**config.mk**
```make
export PLATFORM = ihp-sg13g2
export DESIGN_NAME = pipeline_ctrl_flat
export DESIGN_NICKNAME = d
export VERILOG_FILES = /design/src/rtl/pipeline_ctrl_if.sv /design/src/rtl/pipeline_ctrl.sv /design/src/flat_wrapper.sv
export SDC_FILE = /design/constraint.sdc
export NUM_CORES = 1
export LEC_CHECK = 0
export BUFFER_PORTS_ARGS = -buffer_cell sg13g2_buf_2
export CORE_MARGIN = 18
export CORE_UTILIZATION = 40
export CTS_CLUSTER_DIAMETER = 40
export DETAILED_ROUTE_END_ITERATION = 8
export PLACE_DENSITY_LB_ADDON = 0.1
export REMOVE_ABC_BUFFERS = 1
export SYNTH_ARGS = -nofsm -noshare
export SYNTH_HDL_FRONTEND = slang
export SYNTH_SLANG_ARGS = --single-unit
```
**constraint.sdc**
```tcl
create_clock -name clk -period 1.32 [get_ports clk]
set_input_delay 0.264 -clock clk [delete_from_list [all_inputs] [get_ports clk]]
set_output_delay 0.264 -clock clk [all_outputs]
set_load 0.05 [all_outputs]
```
**src/rtl/pipeline_ctrl_if.sv**
```systemverilog
// pipeline_ctrl_if: ID-stage hazard inputs and stall/flush/forward outputs of the pipeline controller
interface pipeline_ctrl_if;
  logic        id_valid;
  logic [4:0]  id_rs1;
  logic [4:0]  id_rs2;
  logic        id_rs1_re;
  logic        id_rs2_re;
  logic [4:0]  id_rd;
  logic        id_rd_we;
  logic        id_mem_re;
  logic        id_mem_we;
  logic        branch_taken;
  logic        dmem_ready;
  logic        stall_if;
  logic        stall_id;
  logic        stall_ex;
  logic        stall_mem;
  logic        flush_id;
  logic        flush_ex;
  logic [1:0]  fwd_a;
  logic [1:0]  fwd_b;
  logic [31:0] stall_cnt;
  logic [31:0] flush_cnt;
  modport slave (
    input  id_valid, id_rs1, id_rs2, id_rs1_re, id_rs2_re, id_rd, id_rd_we,
           id_mem_re, id_mem_we, branch_taken, dmem_ready,
    output stall_if, stall_id, stall_ex, stall_mem, flush_id, flush_ex,
           fwd_a, fwd_b, stall_cnt, flush_cnt
  );
  modport master (
    output id_valid, id_rs1, id_rs2, id_rs1_re, id_rs2_re, id_rd, id_rd_we,
           id_mem_re, id_mem_we, branch_taken, dmem_ready,
    input  stall_if, stall_id, stall_ex, stall_mem, flush_id, flush_ex,
           fwd_a, fwd_b, stall_cnt, flush_cnt
  );
endinterface

```
**src/rtl/pipeline_ctrl.sv**
```systemverilog
// pipeline_ctrl: 5-stage hazard unit with load-use stall, branch flush, memory wait, forwarding and perf counters
module pipeline_ctrl (
  input logic           clk,
  input logic           rst,
  pipeline_ctrl_if.slave p
);
  typedef enum logic {RUN, MEM_WAIT} state_t;
  typedef struct packed {
    logic       v;
    logic [4:0] rd;
    logic       we;
    logic       ld;
    logic       mem;
  } shadow_t;
  state_t         state_q, state_d;
  shadow_t [2:0]  sh_q, sh_d;
  logic [1:0]     fwd_a_q, fwd_a_d, fwd_b_q, fwd_b_d;
  logic [31:0]    stall_cnt_q, stall_cnt_d, flush_cnt_q, flush_cnt_d;
  logic           ex_a, ex_b, mem_a, mem_b, mem_wait, br, lu, adv;
  shadow_t        id_sh;
  function automatic logic hit(input logic [4:0] s, input logic re, input shadow_t x);
    return re && s != 5'd0 && x.v && x.we && x.rd == s;
  endfunction
  // sh_q[0]=EX, sh_q[1]=MEM, sh_q[2]=WB
  always_comb begin
    ex_a        = hit(p.id_rs1, p.id_rs1_re, sh_q[0]);
    ex_b        = hit(p.id_rs2, p.id_rs2_re, sh_q[0]);
    mem_a       = hit(p.id_rs1, p.id_rs1_re, sh_q[1]);
    mem_b       = hit(p.id_rs2, p.id_rs2_re, sh_q[1]);
    mem_wait    = !p.dmem_ready && (state_q == MEM_WAIT || (sh_q[1].v && sh_q[1].mem));
    br          = !mem_wait && p.branch_taken;
    lu          = !mem_wait && !p.branch_taken && p.id_valid && sh_q[0].ld && (ex_a || ex_b);
    adv         = !mem_wait && !br && !lu;
    p.stall_if  = !rst && (mem_wait || lu);
    p.stall_id  = !rst && (mem_wait || lu);
    p.stall_ex  = !rst && mem_wait;
    p.stall_mem = !rst && mem_wait;
    p.flush_id  = !rst && br;
    p.flush_ex  = !rst && (br || lu);
    id_sh       = adv ? shadow_t'{p.id_valid, p.id_rd, p.id_rd_we, p.id_mem_re,
                                  p.id_mem_re || p.id_mem_we} : shadow_t'('0);
    state_d     = rst ? RUN : mem_wait ? MEM_WAIT : RUN;
    sh_d        = rst ? '0 : mem_wait ? sh_q : {sh_q[1], sh_q[0], id_sh};
    fwd_a_d     = rst ? 2'b00 : mem_wait ? fwd_a_q : !adv ? 2'b00 :
                  (ex_a && !sh_q[0].ld) ? 2'b01 : mem_a ? 2'b10 : 2'b00;
    fwd_b_d     = rst ? 2'b00 : mem_wait ? fwd_b_q : !adv ? 2'b00 :
                  (ex_b && !sh_q[0].ld) ? 2'b01 : mem_b ? 2'b10 : 2'b00;
    stall_cnt_d = rst ? '0 : stall_cnt_q + {31'd0, p.stall_if};
    flush_cnt_d = rst ? '0 : flush_cnt_q + {31'd0, p.flush_id};
  end
  always_ff @(posedge clk) begin
    state_q     <= state_d;
    sh_q        <= sh_d;
    fwd_a_q     <= fwd_a_d;
    fwd_b_q     <= fwd_b_d;
    stall_cnt_q <= stall_cnt_d;
    flush_cnt_q <= flush_cnt_d;
  end
  assign p.fwd_a     = fwd_a_q;
  assign p.fwd_b     = fwd_b_q;
  assign p.stall_cnt = stall_cnt_q;
  assign p.flush_cnt = flush_cnt_q;
endmodule
```
**src/flat_wrapper.sv**
```systemverilog
// flat-port wrapper written by rule: the top's interface ports become plain ports
module pipeline_ctrl_flat 
  (clk, rst, p_id_valid, p_id_rs1, p_id_rs2, p_id_rs1_re, p_id_rs2_re, p_id_rd, p_id_rd_we, p_id_mem_re, p_id_mem_we, p_branch_taken, p_dmem_ready, p_stall_if, p_stall_id, p_stall_ex, p_stall_mem, p_flush_id, p_flush_ex, p_fwd_a, p_fwd_b, p_stall_cnt, p_flush_cnt);
  pipeline_ctrl_if p_i ();
  input logic clk;
  input logic rst;
  input wire logic [$bits(p_i.id_valid)-1:0] p_id_valid;
  input wire logic [$bits(p_i.id_rs1)-1:0] p_id_rs1;
  input wire logic [$bits(p_i.id_rs2)-1:0] p_id_rs2;
  input wire logic [$bits(p_i.id_rs1_re)-1:0] p_id_rs1_re;
  input wire logic [$bits(p_i.id_rs2_re)-1:0] p_id_rs2_re;
  input wire logic [$bits(p_i.id_rd)-1:0] p_id_rd;
  input wire logic [$bits(p_i.id_rd_we)-1:0] p_id_rd_we;
  input wire logic [$bits(p_i.id_mem_re)-1:0] p_id_mem_re;
  input wire logic [$bits(p_i.id_mem_we)-1:0] p_id_mem_we;
  input wire logic [$bits(p_i.branch_taken)-1:0] p_branch_taken;
  input wire logic [$bits(p_i.dmem_ready)-1:0] p_dmem_ready;
  output wire logic [$bits(p_i.stall_if)-1:0] p_stall_if;
  output wire logic [$bits(p_i.stall_id)-1:0] p_stall_id;
  output wire logic [$bits(p_i.stall_ex)-1:0] p_stall_ex;
  output wire logic [$bits(p_i.stall_mem)-1:0] p_stall_mem;
  output wire logic [$bits(p_i.flush_id)-1:0] p_flush_id;
  output wire logic [$bits(p_i.flush_ex)-1:0] p_flush_ex;
  output wire logic [$bits(p_i.fwd_a)-1:0] p_fwd_a;
  output wire logic [$bits(p_i.fwd_b)-1:0] p_fwd_b;
  output wire logic [$bits(p_i.stall_cnt)-1:0] p_stall_cnt;
  output wire logic [$bits(p_i.flush_cnt)-1:0] p_flush_cnt;
  assign p_i.id_valid = p_id_valid;
  assign p_i.id_rs1 = p_id_rs1;
  assign p_i.id_rs2 = p_id_rs2;
  assign p_i.id_rs1_re = p_id_rs1_re;
  assign p_i.id_rs2_re = p_id_rs2_re;
  assign p_i.id_rd = p_id_rd;
  assign p_i.id_rd_we = p_id_rd_we;
  assign p_i.id_mem_re = p_id_mem_re;
  assign p_i.id_mem_we = p_id_mem_we;
  assign p_i.branch_taken = p_branch_taken;
  assign p_i.dmem_ready = p_dmem_ready;
  assign p_stall_if = p_i.stall_if;
  assign p_stall_id = p_i.stall_id;
  assign p_stall_ex = p_i.stall_ex;
  assign p_stall_mem = p_i.stall_mem;
  assign p_flush_id = p_i.flush_id;
  assign p_flush_ex = p_i.flush_ex;
  assign p_fwd_a = p_i.fwd_a;
  assign p_fwd_b = p_i.fwd_b;
  assign p_stall_cnt = p_i.stall_cnt;
  assign p_flush_cnt = p_i.flush_cnt;
  pipeline_ctrl u_core (.clk(clk), .rst(rst), .p(p_i));
endmodule
```
**ihp-sg13g2_excerpts/config.mk**
```make
# From ihp-sg13g2/config.mk (excerpt)
# The design's config.mk overrides what is set with ?=.
export DONT_USE_CELLS += \
sg13g2_lgcp_1 \
sg13g2_sighold \
sg13g2_slgcp_1 \
sg13g2_dfrbp_2
export IO_PLACER_V ?= Metal2
export IO_PLACER_H ?= Metal3
export CORE_MARGIN ?= 17.5
export PLACE_DENSITY ?= 0.65
export MIN_ROUTING_LAYER    ?= Metal2
export MAX_ROUTING_LAYER    ?= Metal5
```
**ihp-sg13g2_excerpts/tech.lef**
```lef
# From ihp-sg13g2/lef/sg13g2_tech.lef (excerpt)
LAYER Metal1
  TYPE ROUTING ;
  DIRECTION HORIZONTAL ;
  PITCH 0.42 ;
  WIDTH 0.16 ;
END Metal1
LAYER Metal2
  TYPE ROUTING ;
  DIRECTION VERTICAL ;
  PITCH 0.48 ;
  WIDTH 0.20 ;
END Metal2
LAYER Metal3
  TYPE ROUTING ;
  DIRECTION HORIZONTAL ;
  PITCH 0.42 ;
  WIDTH 0.20 ;
END Metal3
LAYER Metal4
  TYPE ROUTING ;
  DIRECTION VERTICAL ;
  PITCH 0.48 ;
  WIDTH 0.20 ;
END Metal4
LAYER Metal5
  TYPE ROUTING ;
  DIRECTION HORIZONTAL ;
  PITCH 0.42 ;
  WIDTH 0.20 ;
END Metal5
# From ihp-sg13g2/lef/sg13g2_stdcell.lef (excerpt)
SITE CoreSite
  CLASS CORE ;
  SIZE 0.48 BY 3.78 ;
END CoreSite
```
**ihp-sg13g2_excerpts/setRC.tcl**
```tcl
# From ihp-sg13g2/setRC.tcl (excerpt)
# Resistance in kohm and capacitance in pF, per um of wire. Final timing uses extracted values instead.
set_layer_rc -layer Metal2 -resistance 2.53519E-03 -capacitance 1.69121E-04
set_layer_rc -layer Metal3 -resistance 1.54329E-03 -capacitance 1.82832E-04
set_layer_rc -layer Metal4 -resistance 6.31424E-04 -capacitance 1.66454E-04
set_layer_rc -layer Metal5 -resistance 6.84051E-04 -capacitance 8.57431E-05
set_wire_rc -signal -resistance 2.07259E-03 -capacitance 1.73072E-04
set_wire_rc -clock -resistance 2.48603E-03 -capacitance 1.44812E-04
```
**ihp-sg13g2_excerpts/cells.lib**
```liberty
/* Excerpt of the cell library that the flow read, with its values unchanged. Cells: for some kinds
   of gate, the type with the most total area after synthesis of the first run. Some cells of the
   worst setup path after synthesis of the first run are included. Delay tables are given for some
   arcs of that path, cut to the rows and columns near its slews and loads. Of an arc's conditions,
   only those that set its delay on the path are kept. Further tables are examples, with their first
   few index points only. Other cells, attributes and tables are omitted. */
/* ihp-sg13g2/lib/sg13g2_stdcell_typ_1p20V_25C.lib */
library (sg13g2_stdcell_typ_1p20V_25C) {
  delay_model : table_lookup;
  capacitive_load_unit (1,pf);
  leakage_power_unit : "1pW";
  time_unit : "1ns";
  voltage_unit : "1V";
  nom_temperature : 25;
  nom_voltage : 1.2;
  operating_conditions (sg13g2_stdcell_typ_1p20V_25C) {
    process : 1;
    temperature : 25;
    voltage : 1.2;
  }
  power_lut_template (POWER_7x7ds1) {
    variable_1 : input_transition_time;
    variable_2 : total_output_net_capacitance;
  }
  lu_table_template (TIMING_DELAY_7x7ds1) {
    variable_1 : input_net_transition;
    variable_2 : total_output_net_capacitance;
  }
  power_lut_template (passive_POWER_7x1ds1) {
    variable_1 : input_transition_time;
  }
  cell (sg13g2_a22oi_1) {
    area : 10.8486;
    pin (Y) {
      direction : "output";
      function : "!((A1*A2)+(B1*B2))";
      timing () {
        related_pin : "A2";
        timing_sense : negative_unate;
        timing_type : combinational;
        when : "(A1 * B1)";
        cell_fall (TIMING_DELAY_7x7ds1) {
          index_1 ("0.0186, 0.0966, 0.174");
          index_2 ("0.001, 0.0234");
          values ( \
            "0.0483823, 0.143352", \
            "0.0785711, 0.180684", \
            "0.0991092, 0.213344" \
          );
        }
      }
    }
    pin (A1) {
      direction : "input";
      capacitance : 0.00310361;
      rise_capacitance : 0.00308057;
      fall_capacitance : 0.00312665;
    }
    pin (A2) {
      direction : "input";
      capacitance : 0.00309569;
      rise_capacitance : 0.00314706;
      fall_capacitance : 0.00304433;
    }
    pin (B1) {
      direction : "input";
      capacitance : 0.00303787;
      rise_capacitance : 0.00317505;
      fall_capacitance : 0.0029007;
    }
    pin (B2) {
      direction : "input";
      capacitance : 0.00301539;
      rise_capacitance : 0.00307879;
      fall_capacitance : 0.002952;
    }
  }
  cell (sg13g2_buf_1) {
    area : 7.2576;
    pin (X) {
      direction : "output";
      function : "A";
      timing () {
        related_pin : "A";
        timing_sense : positive_unate;
        timing_type : combinational;
        cell_rise (TIMING_DELAY_7x7ds1) {
          index_1 ("0.3294, 0.6408");
          index_2 ("0.0234, 0.039, 0.0648");
          values ( \
            "0.202704, 0.246186, 0.317797", \
            "0.249008, 0.292117, 0.363637" \
          );
        }
      }
    }
    pin (A) {
      direction : "input";
      capacitance : 0.00226339;
      rise_capacitance : 0.00229273;
      fall_capacitance : 0.00223405;
    }
  }
  cell (sg13g2_dfrbpq_1) {
    area : 48.9888;
    cell_leakage_power : 510.516;
    pin (Q) {
      direction : "output";
      function : "IQ";
    }
    pin (CLK) {
      direction : "input";
      capacitance : 0.00276968;
      rise_capacitance : 0.00296935;
      fall_capacitance : 0.00253673;
      internal_power () {
        rise_power (passive_POWER_7x1ds1) {
          index_1 ("0.0186, 0.0966, 0.174");
          values ( \
            "0.0110468, 0.0106605, 0.0106869" \
          );
        }
      }
    }
    pin (D) {
      direction : "input";
      capacitance : 0.00141962;
      rise_capacitance : 0.00140953;
      fall_capacitance : 0.00142972;
    }
    pin (RESET_B) {
      direction : "input";
      capacitance : 0.00508666;
      rise_capacitance : 0.00509659;
      fall_capacitance : 0.00507838;
    }
    ff (IQ,IQN) {
      clear : "RESET_B'";
      clocked_on : "CLK";
      next_state : "D";
    }
  }
  cell (sg13g2_mux2_1) {
    area : 18.144;
    cell_leakage_power : 246.339;
    pin (X) {
      direction : "output";
      function : "(!S*A0)+(S*A1)";
    }
    pin (A0) {
      direction : "input";
      capacitance : 0.00278055;
      rise_capacitance : 0.00282301;
      fall_capacitance : 0.00273808;
    }
    pin (A1) {
      direction : "input";
      capacitance : 0.00288461;
      rise_capacitance : 0.0029269;
      fall_capacitance : 0.00284232;
    }
    pin (S) {
      direction : "input";
      capacitance : 0.00505031;
      rise_capacitance : 0.00509659;
      fall_capacitance : 0.00500403;
    }
  }
  cell (sg13g2_nor2_1) {
    area : 7.2576;
    cell_leakage_power : 82.9235;
    pin (Y) {
      direction : "output";
      function : "!(A+B)";
      internal_power () {
        related_pin : "B";
        rise_power (POWER_7x7ds1) {
          index_1 ("0.0186, 0.0966");
          index_2 ("0.001, 0.0234, 0.039");
          values ( \
            "0.00214703, 0.00254861, 0.00255102", \
            "0.00206685, 0.00230515, 0.00233929" \
          );
        }
      }
    }
    pin (A) {
      direction : "input";
      capacitance : 0.00304068;
      rise_capacitance : 0.00301218;
      fall_capacitance : 0.00306918;
    }
    pin (B) {
      direction : "input";
      capacitance : 0.00291906;
      rise_capacitance : 0.00299277;
      fall_capacitance : 0.00284534;
    }
  }
  cell (sg13g2_nor2b_1) {
    area : 9.072;
    pin (Y) {
      direction : "output";
      function : "!(A+!B_N)";
      timing () {
        related_pin : "B_N";
        timing_sense : positive_unate;
        timing_type : combinational;
        cell_rise (TIMING_DELAY_7x7ds1) {
          index_1 ("0.0966, 0.174, 0.3294");
          index_2 ("0.039, 0.0648");
          values ( \
            "0.327056, 0.475574", \
            "0.348764, 0.49739", \
            "0.380441, 0.529099" \
          );
        }
      }
    }
    pin (A) {
      direction : "input";
      capacitance : 0.00292348;
      rise_capacitance : 0.00299738;
      fall_capacitance : 0.00284958;
    }
    pin (B_N) {
      direction : "input";
      capacitance : 0.00226593;
      rise_capacitance : 0.00229613;
      fall_capacitance : 0.00223574;
    }
  }
  cell (sg13g2_nor4_1) {
    area : 10.8864;
    pin (Y) {
      direction : "output";
      function : "!(A+B+C+D)";
      timing () {
        related_pin : "A";
        timing_sense : negative_unate;
        timing_type : combinational;
        cell_rise (TIMING_DELAY_7x7ds1) {
          index_1 ("0.0186, 0.0966");
          index_2 ("0.001, 0.0234");
          values ( \
            "0.11587, 0.382602", \
            "0.141161, 0.408673" \
          );
        }
      }
    }
    pin (A) {
      direction : "input";
      capacitance : 0.00298675;
      rise_capacitance : 0.0029524;
      fall_capacitance : 0.00302109;
    }
    pin (B) {
      direction : "input";
      capacitance : 0.003003;
      rise_capacitance : 0.00299387;
      fall_capacitance : 0.00301212;
    }
    pin (C) {
      direction : "input";
      capacitance : 0.00297233;
      rise_capacitance : 0.00298617;
      fall_capacitance : 0.00295848;
    }
    pin (D) {
      direction : "input";
      capacitance : 0.00283259;
      rise_capacitance : 0.00292446;
      fall_capacitance : 0.00274073;
    }
  }
  cell (sg13g2_o21ai_1) {
    area : 9.072;
    pin (Y) {
      direction : "output";
      function : "!((A1+A2)*B1)";
      timing () {
        related_pin : "A1";
        timing_sense : negative_unate;
        timing_type : combinational;
        cell_rise (TIMING_DELAY_7x7ds1) {
          index_1 ("0.0966, 0.174, 0.3294");
          index_2 ("0.001, 0.0234, 0.039");
          values ( \
            "0.0953483, 0.256032, 0.363672", \
            "0.113884, 0.283765, 0.391799", \
            "0.14018, 0.334521, 0.447091" \
          );
        }
      }
    }
    pin (A1) {
      direction : "input";
      capacitance : 0.00337155;
      rise_capacitance : 0.00346418;
      fall_capacitance : 0.00327892;
    }
    pin (A2) {
      direction : "input";
      capacitance : 0.0033406;
      rise_capacitance : 0.00352754;
      fall_capacitance : 0.00315366;
    }
    pin (B1) {
      direction : "input";
      capacitance : 0.00320963;
      rise_capacitance : 0.00329962;
      fall_capacitance : 0.00311964;
    }
  }
  cell (sg13g2_xor2_1) {
    area : 14.5152;
    cell_leakage_power : 184.817;
    pin (X) {
      direction : "output";
      function : "(A^B)";
      timing () {
        related_pin : "B";
        timing_sense : positive_unate;
        timing_type : combinational;
        when : "!A";
        cell_fall (TIMING_DELAY_7x7ds1) {
          index_1 ("0.0186, 0.0966");
          index_2 ("0.001, 0.0234");
          values ( \
            "0.0809645, 0.141876", \
            "0.112178, 0.174534" \
          );
        }
      }
    }
    pin (A) {
      direction : "input";
      capacitance : 0.00574527;
      rise_capacitance : 0.00581365;
      fall_capacitance : 0.00567688;
    }
    pin (B) {
      direction : "input";
      capacitance : 0.00513561;
      rise_capacitance : 0.00521677;
      fall_capacitance : 0.00505445;
    }
  }
}
```
# [After elaboration in Yosys (flattened, before gate mapping)]
# Index checks and enable logic that the tools add are counted.
[word_totals] reg_bits=86 output_inout_bits=74
[classes] n_addsub=2 n_eq_ne=4 n_mux=8 n_reduce_logical=43
[ops] op="adder 32 x 1 -> 32 bit" n=2
[ops] op="logical AND 1 bit" n=29
[ops] op="== test 5 bit" n=4
[ops] op="two-way mux 2 bit" n=6
[ops] op="nonzero test 5 bit" n=2
[ops] op="two-way mux 9 bit" n=1
[ops] op="logical NOT 1 bit" n=7
[ops] op="logical OR 1 bit" n=5
[ops] op="two-way mux 1 bit" n=1

# [Depth between registers and ports, before layout]
# Gate-level depths: netlist of the first run.
[depth] word_depth=11 depth_mapped=10

# [Worst setup path before layout of the first run]
# Ideal clock, no wire load.
[synth_path] path_kind="input-to-output" from="input p_id_rs2[4]" to="output p_stall_if" arrival_time_ps=1542 required_time_ps=1056 slack_ps=-486 path_stages=6 cell_sequence="xor2_1 -> nor4_1 -> a22oi_1 -> o21ai_1 -> nor2b_1 -> buf_1"
[synth_between] elab_chain_len=9 word_cells_on_any_way=10 classes_between="eq/ne: 1; reduce/logical: 9"
[synth_lines] item="from (decl)" line="flat_wrapper.sv:9" rtl="input wire logic [$bits(p_i.id_rs2)-1:0] p_id_rs2;"
[synth_lines] item="nonzero test 5 bit" line="pipeline_ctrl.sv:22" rtl="return re && s != 5'd0 && x.v && x.we && x.rd == s;"
[synth_lines] item="logical AND 1 bit (3 in a row)" line="pipeline_ctrl.sv:22"
[synth_lines] item="logical AND 1 bit (*)" line="pipeline_ctrl.sv:22"
[synth_lines] item="logical OR 1 bit (*)" line="pipeline_ctrl.sv:32" rtl="lu = !mem_wait && !p.branch_taken && p.id_valid && sh_q[0].ld && (ex_a || ex_b);"
[synth_lines] item="logical AND 1 bit (*)" line="pipeline_ctrl.sv:32"
[synth_lines] item="logical OR 1 bit (*)"
[synth_lines] item="logical AND 1 bit (*)"
[synth_lines] item="to (decl)" line="flat_wrapper.sv:18" rtl="output wire logic [$bits(p_i.stall_if)-1:0] p_stall_if;"
# Every way passes the cells marked *; elsewhere a longest branch is shown, timed or not.

# [Worst setup path in the final report of the first run]
[layout_path] from="register u_core.sh_q[4] in the netlist's numbering" to="output p_stall_if"
[layout_between] elab_chain_len=6 word_cells_on_any_way=8 classes_between="eq/ne: 2; reduce/logical: 6"
[layout_lines] item="from (decl)" line="pipeline_ctrl.sv:16" rtl="shadow_t [2:0] sh_q, sh_d;"
[layout_lines] item="from (signal assigned)" line="pipeline_ctrl.sv:53" rtl="sh_q <= sh_d;"
[layout_lines] item="== test 5 bit" line="pipeline_ctrl.sv:22"
[layout_lines] item="logical AND 1 bit" line="pipeline_ctrl.sv:22"
[layout_lines] item="logical OR 1 bit (*)" line="pipeline_ctrl.sv:32"
[layout_lines] item="logical AND 1 bit (*)" line="pipeline_ctrl.sv:32"
[layout_lines] item="logical OR 1 bit (*)" line="pipeline_ctrl.sv:34" rtl="p.stall_if = !rst && (mem_wait || lu);"
[layout_lines] item="logical AND 1 bit (*)" line="pipeline_ctrl.sv:34"
# Marks and branches as above.

# [Use of the excerpt's cells after synthesis of the first run]
[synth_cell_usage] cell="dfrbpq_1" n=86 area_um2=4213.0
[synth_cell_usage] cell="nor2_1" n=65 area_um2=471.7
[synth_cell_usage] cell="mux2_1" n=23 area_um2=417.3
[synth_cell_usage] cell="xor2_1" n=25 area_um2=362.9
[synth_cell_usage] cell="nor2b_1" n=25 area_um2=226.8
[synth_cell_usage] cell="buf_1" n=22 area_um2=159.7
[synth_cell_usage] cell="nor4_1" n=9 area_um2=98.0
[synth_cell_usage] cell="o21ai_1" n=5 area_um2=45.4
[synth_cell_usage] cell="a22oi_1" n=1 area_um2=10.8
[synth_cell_usage] cell="types not in the excerpt (23)" n=255 area_um2=2534.7
[synth_cell_usage] cell="all cells" n=516 area_um2=8540.3

# [Slew, load and delay along the worst setup path after synthesis of the first run]
# Ideal clock, no wire load.
[synth_path_start] path_kind="input-to-output" port_arrival_ns=0.2640
[synth_arcs] cell="xor2_1" pins="B -> X" edge_in_out="fall -> fall" input_transition_ns=0.0000 fanout=1 output_load_pF=0.0030 arc_delay_ns=0.0790
[synth_arcs] cell="nor4_1" pins="A -> Y" edge_in_out="fall -> rise" input_transition_ns=0.0451 fanout=2 output_load_pF=0.0057 arc_delay_ns=0.1808
[synth_arcs] cell="a22oi_1" pins="A2 -> Y" edge_in_out="rise -> fall" input_transition_ns=0.1601 fanout=3 output_load_pF=0.0098 arc_delay_ns=0.1396
[synth_arcs] cell="o21ai_1" pins="A1 -> Y" edge_in_out="fall -> rise" input_transition_ns=0.1000 fanout=4 output_load_pF=0.0110 arc_delay_ns=0.1679
[synth_arcs] cell="nor2b_1" pins="B_N -> Y" edge_in_out="rise -> rise" input_transition_ns=0.1478 fanout=2 output_load_pF=0.0523 arc_delay_ns=0.4180
[synth_arcs] cell="buf_1" pins="A -> X" edge_in_out="rise -> rise" input_transition_ns=0.4402 fanout=1 output_load_pF=0.0500 arc_delay_ns=0.2930
[synth_capture] arrival_time_ns=1.5423 required_time_ns=1.0560 slack_ns=-0.4863

==> results of run 1 <==
## layout by cell type (no fill, tap or decap), drive strengths merged
cell	netlist	layout
tiehi	1	86
a22oi	1	1
nor3	15	15
inv	28	38
dfrbpq	86	86
buf	30	269
nor2	65	65
xor2	25	25
and2	26	26
nor2b	25	25
a221oi	2	2
mux2	23	23
a21o	23	23
nand4	19	19
nand2	40	40
nand2b	2	2
nor4	10	10
and3	3	3
a21oi	19	19
xnor2	23	23
o21ai	5	5
nand3	30	30
and4	12	12
or2	3	3
## state kept, by name, summed over array words and instances (netlist names)
register / count
u_core.p.flush_cnt: 32
u_core.p.stall_cnt: 32
u_core.sh_q: 17
u_core.p.fwd_a: 2
u_core.p.fwd_b: 2
u_core.state_q: 1
## worst max-delay path by stage
stage                           startpoint                                 to  slack [ns]  cells past startpoint
6_report       u_core.sh_q[4]$_SDFFE_PP0N_                         p_stall_if       -0.40                      7
5_1_grt        u_core.sh_q[4]$_SDFFE_PP0N_                         p_stall_if       -0.49                      7
4_1_cts        u_core.sh_q[4]$_SDFFE_PP0N_                         p_stall_if       -0.39                      7
3_5_place_dp                   p_id_rs2[0]        u_core.sh_q[6]$_SDFFE_PP0N_       -0.39                      9
3_3_place_gp                   p_id_rs2[4]  u_core.p.stall_cnt[30]$_SDFF_PP0_       -0.32                      9
2_1_floorplan                  p_id_rs2[4]  u_core.p.stall_cnt[11]$_SDFF_PP0_       -0.87                      6
## per-layer routing
metal	vias up	wire length, µm	global-route usage, %
Metal1	2381	-	-
Metal2	1818	10100	19.0
Metal3	61	7430	11.0
Metal4	2	319	0
Metal5	-	17	0
## cell families after synthesis
kind of cell,Yosys count,share of synthesized area [%]
AO/OA/AOI/OAI,50,6.50
XOR/XNOR,48,8.16
buffers and inverters,58,4.74
flip-flops,86,49.3
multiplexers,23,4.89
other,1,0.0850
AND/OR/NAND/NOR,250,26.3
## power by group through the flow
stage | sequential, W | combinational [W] | clock (W)
3_5_place_dp | 0.00360 | 0.000233 | 0
6_report | 0.00357 | 0.000259 | 0.00267
4_1_cts | 0.00357 | 0.000248 | 0.00273
3_3_place_gp | 0.00360 | 0.000227 | 0
2_1_floorplan | 0.00360 | 0.0000936 | 0
5_1_grt | 0.00357 | 0.000289 | 0.00283
## metrics by stage
stage / util (%) / hold WS, ns / std cells
after floorplan: - / 0.266 / 571
after global placement: 52.3 / 0.289 / 802
after detailed placement: 52.3 / 0.293 / 802
after CTS: 58.0 / 0.152 / 846
after global routing: 59.1 / 0.146 / 850
final: 59.1 / 0.168 / 850
## repair_timing
| item | in CTS | in global routing |
|---|---|---|
| setup buffers | 18 | 10 |
| pin swaps | 42 | 16 |
| endpoints found under the setup margin | 55 | 69 |
| gates resized for setup | 31 | 37 |
## layout make-up
type	instances	area, µm²
inverter	28	152
fill	1151	8540
multi-input combinational	371	4040
sequential	86	4220
timing repair buffer	252	2510
tie	86	624
clock inverter	10	54.4
clock buffer	17	749
==> run summary, run 1 <==
Data arrival time of the critical path: 1.46 ns
Post-synthesis register bit count: 86
Worst endpoint required time: 1.06 ns
NetSw: 0.000991 W
Diodes inserted: 0
Mapped Area: 0.00854 mm²
Hold Path End: u_core.sh_q[3]$_SDFFE_PP0N_
RSZ-0062 raised after global routing: true
Overall Global Routing Usage: 7.28%
Die Area: 0.0332 mm²
Clock Tree Buf Depth: 2
Tmin final: 1.72 ns
Sequential area share after synthesis: 49.3%
GPL Wtd Cong: 0.504
Top FF cell, synth: dfrbpq_1
Htree depth: 4
Vias per cell: 5.01
Grt total ovfl: 0
Post-CTS Hold Buffers: 0
Comb pwr share: 4.0%
Slew Viols, Final: 0
Power per cell area: 525 mW/mm²
Path type of the worst setup path: reg -> out
Starting DRT DRC Count: 176
Slowest cell delay on critical path: 0.20 ns
Tap Cells: 0
Fin. Hold Viols: 0
Crit Reg-Reg Startpoint: u_core.sh_q[4]$_SDFFE_PP0N_
Netlist cell types: 32
Global-route wire length before repair: 28,000 µm
Final nets: 867
Element type at the critical path end: output port
Period utilization: 130%
WP buf/inv: 2
Critical Path Start Type: register
Worst path cell trace: or2_1 -> a221oi_1 -> a22oi_1 -> buf_4 -> o21ai_1 -> nor2b_2 -> buf_8
Initial Util: 40.9%
Max-fanout violation count: 1
Post-route DRC: 0
Hpwl dp: 14,000 µm
Synth area leader: dfrbpq_1
Failing checks: max-fanout violations, negative setup slack
Layout area overhead: 44.7%
Final Power: 0.00649 W
Initial antenna violation count: 0
R2R setup slack: -0.25 ns
Die X: 182 µm
Final setup vio count: 53
Sequential share of power: 54.9%
Num CTS Buffers: 17
Clock power share: 41.1%
Most frequent cell after synthesis: dfrbpq_1
Int Power: 0.00550 W
Final wirelength: 17,800 µm
Post-synthesis cell count: 516
CORE AREA: 0.0209 mm²
Routed Antenna Nets: 0
Total number of vias: 4,262
Max Fclk: 581 MHz
Synth area leaders: dfrbpq_1 (49%), nor2_1 (5.5%), mux2_1 (4.9%), xor2_1 (4.2%), xnor2_1 (3.9%)
VDD IR max: 4.80 mV
Run status: complete, but fails checks
Max Cap Viol: 0
Sw Ratio: 15.3%
Die H: 182 µm
Worst R2R End: u_core.p.stall_cnt[9]$_SDFF_PP0_
Largest net degree at the start of global routing: 17
Syn Area/Cell: 16.6 µm²
Total I/O pin count: 99
CTS Sinks: 86
Slowest stage cell on the critical path: dfrbpq_2
Top delay family on crit path: compound AO/OA/AOI/OAI gates
Wire length per cell: 21.0 µm
Pre-CTS setup slack: -0.394 ns
Vias in the first global route: 4,432
Drt first pass iters: 4
Final TNS setup: -8.97 ns
CTS tree: done
Clk Latency, worst-skew pair: 0.29 ns
R2R depth: 11
Post-DP Area: 0.0109 mm²
Port bufs: 98
Area share of the largest cell type after synthesis: 49.3%
Crit-path max FO: 4
Row cnt: 38
Ys Warns: 1
Clk_skew: 0.00487 ns
Hold path depth: 2
Worst hold path class: in -> reg
Leak Pwr: 611 nW
Slew @ Worst Pin: 0.226 ns
Clk slew on worst S/H paths: 0.03 ns
Root buffer cell: buf_8
Design area: 0.0124 mm²
Commonest cells in the synthesized netlist: dfrbpq_1 (86), nor2_1 (65), nand2_1 (39)
Final worst slack: -0.401 ns
Hold Path Origin: p_id_rd[0]
Layout cell share with drive strength beyond 1: 23.1%
Relative slew slack: 91.0%
Note: power is estimated with default switching activity, not from simulation.
==> inputs of run 2 (changes only) <==
CORE_ASPECT_RATIO = 1.75   (was default)
==> run summary, run 2 (synthesis gave the netlist of run 1 again) <==
Fin. Hold Viols: 0 (unchanged)
Slew @ Worst Pin: 0.192 ns (was 0.226 ns)
Largest net degree at the start of global routing: 17 (unchanged)
Overall Global Routing Usage: 7.75% (was 7.28%)
CTS tree: done (unchanged)
Htree depth: 4 (unchanged)
Worst R2R End: u_core.p.stall_cnt[16]$_SDFF_PP0_ (was u_core.p.stall_cnt[9]$_SDFF_PP0_)
Comb pwr share: 4.0% (about the same)
NetSw: 0.00100 W (was 0.000991 W)
Int Power: 0.00550 W (about the same)
Clock power share: 41.1% (about the same)
R2R depth: 9 (was 11)
Crit Reg-Reg Startpoint: u_core.sh_q[7]$_SDFFE_PP0N_ (was u_core.sh_q[4]$_SDFFE_PP0N_)
Port bufs: 98 (unchanged)
Layout area overhead: 43.8% (was 44.7%)
Final worst slack: -0.407 ns (was -0.401 ns)
Final Power: 0.00650 W (was 0.00649 W)
Critical Path Start Type: register (unchanged)
Tmin final: 1.73 ns (was 1.72 ns)
VDD IR max: 6.79 mV (was 4.80 mV)
Sequential share of power: 54.9% (about the same)
Element type at the critical path end: output port (unchanged)
Pre-CTS setup slack: -0.393 ns (was -0.394 ns)
Die H: 229 µm (was 182 µm)
Diodes inserted: 0 (unchanged)
Period utilization: 131% (was 130%)
Clk slew on worst S/H paths: 0.03 ns (about the same)
Hold Path End: u_core.sh_q[7]$_SDFFE_PP0N_ (was u_core.sh_q[3]$_SDFFE_PP0N_)
Die X: 146 µm (was 182 µm)
Vias per cell: 5.09 (was 5.01)
Hold path depth: 2 (unchanged)
CORE AREA: 0.0208 mm² (was 0.0209 mm²)
Most frequent cells in the layout: buf_1 (122), buf_2 (111), tiehi (86) (was buf_2 (119), buf_1 (108), tiehi (86))
Final wirelength: 18,600 µm (was 17,800 µm)
Initial Util: 41.1% (was 40.9%)
Max Cap Viol: 0 (unchanged)
Leak Pwr: 598 nW (was 611 nW)
Commonest non-fill, non-tap cell in the layout: buf_1 (was buf_2)
Max-fanout violation count: 1 (unchanged)
Total I/O pin count: 99 (unchanged)
Hold Path Origin: p_id_rd[4] (was p_id_rd[0])
Final nets: 868 (was 867)
Data arrival time of the critical path: 1.46 ns (about the same)
Grt total ovfl: 0 (unchanged)
Path type of the worst setup path: reg -> out (unchanged)
Failing checks: max-fanout violations, negative setup slack (unchanged)
Slew Viols, Final: 0 (unchanged)
Row cnt: 50 (was 38)
Vias in the first global route: 4,366 (was 4,432)
Global-route wire length before repair: 29,100 µm (was 28,000 µm)
RSZ-0062 raised after global routing: true (unchanged)
Worst hold path class: in -> reg (unchanged)
Power per cell area: 530 mW/mm² (was 525 mW/mm²)
Layout cell share with drive strength beyond 1: 21.5% (was 23.1%)
Relative slew slack: 92.3% (was 91.0%)
Max Fclk: 579 MHz (was 581 MHz)
Sw Ratio: 15.5% (was 15.3%)
R2R setup slack: -0.21 ns (was -0.25 ns)
Post-CTS Hold Buffers: 0 (unchanged)
Run status: complete, but fails checks (unchanged)
Drt first pass iters: 4 (unchanged)
GPL Wtd Cong: 0.507 (was 0.504)
Tap Cells: 0 (unchanged)
Clock Tree Buf Depth: 2 (unchanged)
Design area: 0.0123 mm² (was 0.0124 mm²)
Worst hold slack: 0.167 ns (was 0.168 ns)
Num CTS Buffers: 17 (unchanged)
Crit-path max FO: 3 (was 4)
CTS Sinks: 86 (unchanged)
Wire length per cell: 21.9 µm (was 21.0 µm)
Initial antenna violation count: 0 (unchanged)
Clk Latency, worst-skew pair: 0.29 ns (about the same)
Routed Antenna Nets: 0 (unchanged)
Clk_skew: 0.00453 ns (was 0.00487 ns)
Die Area: 0.0336 mm² (was 0.0332 mm²)
Hpwl dp: 14,900 µm (was 14,000 µm)
Post-route DRC: 0 (unchanged)
Starting DRT DRC Count: 223 (was 176)
Final setup vio count: 46 (was 53)
Root buffer cell: buf_8 (unchanged)
Post-DP Area: 0.0109 mm² (about the same)
Core Util, Final: 59.1% (about the same)
Worst endpoint required time: 1.06 ns (about the same)
Total number of vias: 4,335 (was 4,262)
[run 2: routing by layer]
layer / GRT usage (%) / up-vias / wire (µm) / share of wire [%]
Metal1: - / 2377 / - / -
Metal2: 22.3 / 1887 / 11100 / 60
Metal3: 10.3 / 71 / 7040 / 38
Metal4: 0 / 0 / 443 / 2.4
Metal5: 0 / - / 0 / 0
[run 2: how the worst max path moves through the flow]
| stage | endpoint | slack [ns] | start | cells past startpoint |
|---|---|---|---|---|
| global placement | u_core.p.stall_cnt[25]$_SDFF_PP0_ | -0.35 | p_id_rs2[4] | 9 |
| detailed placement | u_core.p.stall_cnt[4]$_SDFF_PP0_ | -0.39 | p_id_rs2[3] | 10 |
| global route | p_stall_id | -0.50 | u_core.sh_q[4]$_SDFFE_PP0N_ | 6 |
| floorplan | u_core.p.stall_cnt[11]$_SDFF_PP0_ | -0.87 | p_id_rs2[4] | 6 |
| CTS | p_flush_ex | -0.42 | u_core.sh_q[4]$_SDFFE_PP0N_ | 7 |
| finish | p_stall_if | -0.41 | u_core.sh_q[7]$_SDFFE_PP0N_ | 6 |
[run 2: power by group through the flow]
| stage | clock network, W | registers [W] | logic (W) |
|---|---|---|---|
| global route | 0.00282 | 0.00357 | 0.000286 |
| detailed placement | 0 | 0.00360 | 0.000229 |
| floorplan | 0 | 0.00360 | 0.0000936 |
| finish | 0.00267 | 0.00357 | 0.000258 |
| CTS | 0.00273 | 0.00357 | 0.000244 |
| global placement | 0 | 0.00360 | 0.000224 |
[run 2: metrics by stage]
stage,TNS (ns),instances
5_1_grt,-11.66,851
3_3_place_gp,-14.06,804
2_1_floorplan,-31.34,571
4_1_cts,-7.52,840
3_5_place_dp,-16.98,804
6_report,-6.73,851
[run 2: worst max-delay path: stages, from the launching register on]
cell and delay, ns:
dfrbpq_2 0.21, xor2_1 0.12, nor4_2 0.17, a22oi_1 0.16
o21ai_1 0.20, nor2b_2 0.17, buf_4 0.14
[run 2: timing repair]
action,CTS,global route
setup buffers,11,12
pin swaps,36,18
cloned,0,0
setup endpoints to repair,56,67
gates resized for setup,49,23
[run 2: final cells by class]
cell class	instances	area [µm²]
Clock buffer	17	749
Clock inverter	10	54.4
Fill cell	1171	8500
Inverter	28	152
Multi-Input combinational cell	371	4040
Sequential cell	86	4230
Tie cell	86	624
Timing Repair Buffer	253	2430
==> inputs of run 3 (changes only) <==
ABC_AREA = 1   (was default)
ABC_CLOCK_PERIOD_IN_PS = 1320   (was default)
==> run summary, run 3 <==
Overall Global Routing Usage: 9.20% (was 7.75%)
Synth area leader: dfrbpq_1 (unchanged)
Vias per cell: 4.80 (was 5.09)
CTS tree: done (unchanged)
Tmin final: 2.79 ns (was 1.73 ns)
Int Power: 0.00548 W (was 0.00550 W)
Leak Pwr: 495 nW (was 598 nW)
Grt total ovfl: 0 (unchanged)
Final wirelength: 18,400 µm (was 18,600 µm)
# fillers: 1,025 (was 1,171)
Top FF cell, synth: dfrbpq_1 (unchanged)
Wire length per cell: 20.3 µm (was 21.9 µm)
Worst R2R End: u_core.p.stall_cnt[29]$_SDFF_PP0_ (was u_core.p.stall_cnt[16]$_SDFF_PP0_)
Clock power share: 41.5% (was 41.1%)
Pre-CTS setup slack: -1.50 ns (was -0.393 ns)
VDD IR max: 5.93 mV (was 6.79 mV)
Slew Viols, Final: 0 (unchanged)
Total I/O pin count: 99 (unchanged)
Most frequent cell after synthesis: dfrbpq_1 (unchanged)
GPL Wtd Cong: 0.514 (was 0.507)
Syn Area/Cell: 15.6 µm² (was 16.6 µm²)
Hpwl dp: 13,200 µm (was 14,900 µm)
Relative slew slack: 90.3% (was 92.3%)
Fin. Hold Viols: 0 (unchanged)
Num CTS Buffers: 17 (unchanged)
Most frequent cells in the layout: buf_1 (187), buf_2 (111), tiehi (86) (was buf_1 (122), buf_2 (111), tiehi (86))
Root buffer cell: buf_8 (unchanged)
Clk_skew: 0.0117 ns (was 0.00453 ns)
RSZ-0062 raised after global routing: true (unchanged)
CTS Sinks: 86 (unchanged)
Data arrival time of the critical path: 2.97 ns (was 1.46 ns)
Sequential share of power: 55.0% (was 54.9%)
Final worst slack: -1.47 ns (was -0.407 ns)
Failing checks: max-fanout violations, negative setup slack (unchanged)
Vias in the first global route: 4,859 (was 4,366)
Initial antenna violation count: 0 (unchanged)
Slew @ Worst Pin: 0.242 ns (was 0.192 ns)
Commonest non-fill, non-tap cell in the layout: buf_1 (unchanged)
Netlist cell types: 29 (was 32)
Starting DRT DRC Count: 193 (was 223)
Run status: complete, but fails checks (unchanged)
Max Cap Viol: 0 (unchanged)
Commonest cells in the synthesized netlist: dfrbpq_1 (86), nor2_1 (84), inv_1 (80) (was dfrbpq_1 (86), nor2_1 (65), nand2_1 (39))
Crit-path max FO: 4 (was 3)
Crit path to: u_core.p.stall_cnt[29]$_SDFF_PP0_ (was p_stall_if)
NetSw: 0.00101 W (was 0.00100 W)
Routed Antenna Nets: 0 (unchanged)
Post-CTS Hold Buffers: 0 (unchanged)
Total number of vias: 4,343 (was 4,335)
CORE AREA: 0.0189 mm² (was 0.0208 mm²)
Row cnt: 48 (was 50)
Sequential area share after synthesis: 55.1% (was 49.3%)
Sw Ratio: 15.5% (about the same)
Non-filler cells, final: 905 (was 851)
Power per cell area: 537 mW/mm² (was 530 mW/mm²)
Final setup vio count: 77 (was 46)
Global-route wire length before repair: 31,500 µm (was 29,100 µm)
Element type at the critical path end: register (was output port)
Final nets: 922 (was 868)
Clk slew on worst S/H paths: 0.03 ns (about the same)
Layout area overhead: 57.7% (was 43.8%)
Max Fclk: 358 MHz (was 579 MHz)
Die H: 219 µm (was 229 µm)
Worst endpoint required time: 1.50 ns (was 1.06 ns)
Die Area: 0.0308 mm² (was 0.0336 mm²)
Port bufs: 98 (unchanged)
Crit Reg-Reg Startpoint: u_core.sh_q[6]$_SDFFE_PP0N_ (was u_core.sh_q[7]$_SDFFE_PP0N_)
Max-fanout violation count: 1 (unchanged)
R2R depth: 22 (was 9)
Post-route DRC: 0 (unchanged)
CP Launch Point: u_core.sh_q[6]$_SDFFE_PP0N_ (was u_core.sh_q[7]$_SDFFE_PP0N_)
Area share of the largest cell type after synthesis: 55.1% (was 49.3%)
Tap Cells: 0 (unchanged)
Ys Warns: 1 (unchanged)
Comb pwr share: 3.5% (was 4.0%)
Largest net degree at the start of global routing: 17 (unchanged)
Path type of the worst setup path: reg -> reg (was reg -> out)
Mapped Area: 0.00765 mm² (was 0.00854 mm²)
Initial Util: 40.5% (was 41.1%)
R2R setup slack: -1.47 ns (was -0.21 ns)
Critical Path Start Type: register (unchanged)
Synth area leaders: dfrbpq_1 (55%), nor2_1 (8.0%), nor3_1 (6.6%), inv_1 (5.7%), nand2_1 (3.6%) (was dfrbpq_1 (49%), nor2_1 (5.5%), mux2_1 (4.9%), xor2_1 (4.2%), xnor2_1 (3.9%))
Period utilization: 212% (was 131%)
Diodes inserted: 0 (unchanged)
Clock Tree Buf Depth: 2 (unchanged)
Placed cells: 805 (was 804)
Htree depth: 4 (unchanged)
Clk Latency, worst-skew pair: 0.30 ns (was 0.29 ns)
Post-synthesis cell count: 492 (was 516)
Die X: 141 µm (was 146 µm)
Post-synthesis register bit count: 86 (unchanged)
Worst hold path class: in -> reg (unchanged)
Layout cell share with drive strength beyond 1: 28.6% (was 21.5%)
Drt first pass iters: 7 (was 4)
[run 3: cells by family after synthesis]
| kind of cell | after synthesis | synth area share [%] |
|---|---|---|
| buf+inv | 96 | 7.35 |
| simple gates | 249 | 28.8 |
| flops | 86 | 55.1 |
| compound gates | 40 | 4.95 |
| xor+xnor | 20 | 3.79 |
| other cells | 1 | 0.0948 |
[run 3: area by class of cell]
class	instances	area (µm²)	area share, %
clock buffers	17	749	6.21
clock inverters	10	54.4	0.451
inverters	82	501	4.15
multi-input cells	309	3190	26.4
flip-flops and latches	86	4220	35.0
tie cells	86	624	5.17
repair buffers	315	2730	22.6
[run 3: critical path, stage by stage (launching register included)]
cell      delay [ns]
dfrbpq_2        0.21
buf_8           0.08
xnor2_1         0.09
nand2_1         0.07
nor2_2          0.06
nand3_1         0.15
nand2_2         0.06
nand3_1         0.11
nand2_2         0.09
nand4_1         0.11
buf_1           0.11
nor3_2          0.10
nand4_1         0.17
nor3_2          0.11
nand4_1         0.17
nor3_2          0.16
nand4_1         0.19
nor3_2          0.12
nand3_1         0.15
buf_1           0.11
nor4_2          0.12
nor2_1          0.06
nor2_1          0.07
[run 3: through the flow]
step | hold slack, ns | setup TNS [ns] | util [%] | total power (W) | cell area (µm²)
5_1_grt | 0.0922 | -70.99 | 63.8 | 0.00669 | 12100
3_5_place_dp | 0.289 | -49.45 | 53.5 | 0.00380 | 10100
4_1_cts | 0.125 | -56.18 | 66.1 | 0.00653 | 12500
6_report | 0.139 | -54.70 | 63.8 | 0.00648 | 12100
3_3_place_gp | 0.289 | -44.72 | 53.5 | 0.00379 | 10100
2_1_floorplan | 0.267 | -60.20 | - | 0.00369 | 8160
[run 3: how the worst min path moves through the flow]
stage,slack [ns],cells past startpoint,start,to
floorplan,0.27,2,u_core.sh_q[0]$_SDFFE_PP0N_,u_core.sh_q[9]$_SDFFE_PP0N_
global placement,0.29,2,u_core.sh_q[0]$_SDFFE_PP0N_,u_core.sh_q[0]$_SDFFE_PP0N_
detailed placement,0.29,2,u_core.sh_q[0]$_SDFFE_PP0N_,u_core.sh_q[0]$_SDFFE_PP0N_
CTS,0.12,3,p_id_mem_re,u_core.sh_q[1]$_SDFFE_PP0N_
global route,0.09,3,p_id_rd[3],u_core.sh_q[6]$_SDFFE_PP0N_
finish,0.14,3,p_id_mem_re,u_core.sh_q[1]$_SDFFE_PP0N_
[run 3: per-layer routing]
layer | GRT usage, % | routed length (µm) | vias to the layer above
Metal5 | 0 | 0 | -
Metal3 | 11.5 | 6920 | 93
Metal4 | 1.02 | 579 | 0
Metal2 | 26.2 | 10900 | 1875
Metal1 | - | - | 2375
[run 3: power by group through the flow]
| stage | Combinational (W) | Sequential [W] | Clock (W) |
|---|---|---|---|
| 4_1_cts | 0.000220 | 0.00356 | 0.00274 |
| 2_1_floorplan | 0.0000894 | 0.00360 | 0 |
| 3_5_place_dp | 0.000201 | 0.00360 | 0 |
| 5_1_grt | 0.000255 | 0.00356 | 0.00287 |
| 6_report | 0.000226 | 0.00357 | 0.00269 |
| 3_3_place_gp | 0.000199 | 0.00360 | 0 |
[run 3: repair_timing]
action	CTS	global route
pin swaps	14	32
setup endpoints to repair	65	80
setup buffers	218	32
gates resized for setup	64	85
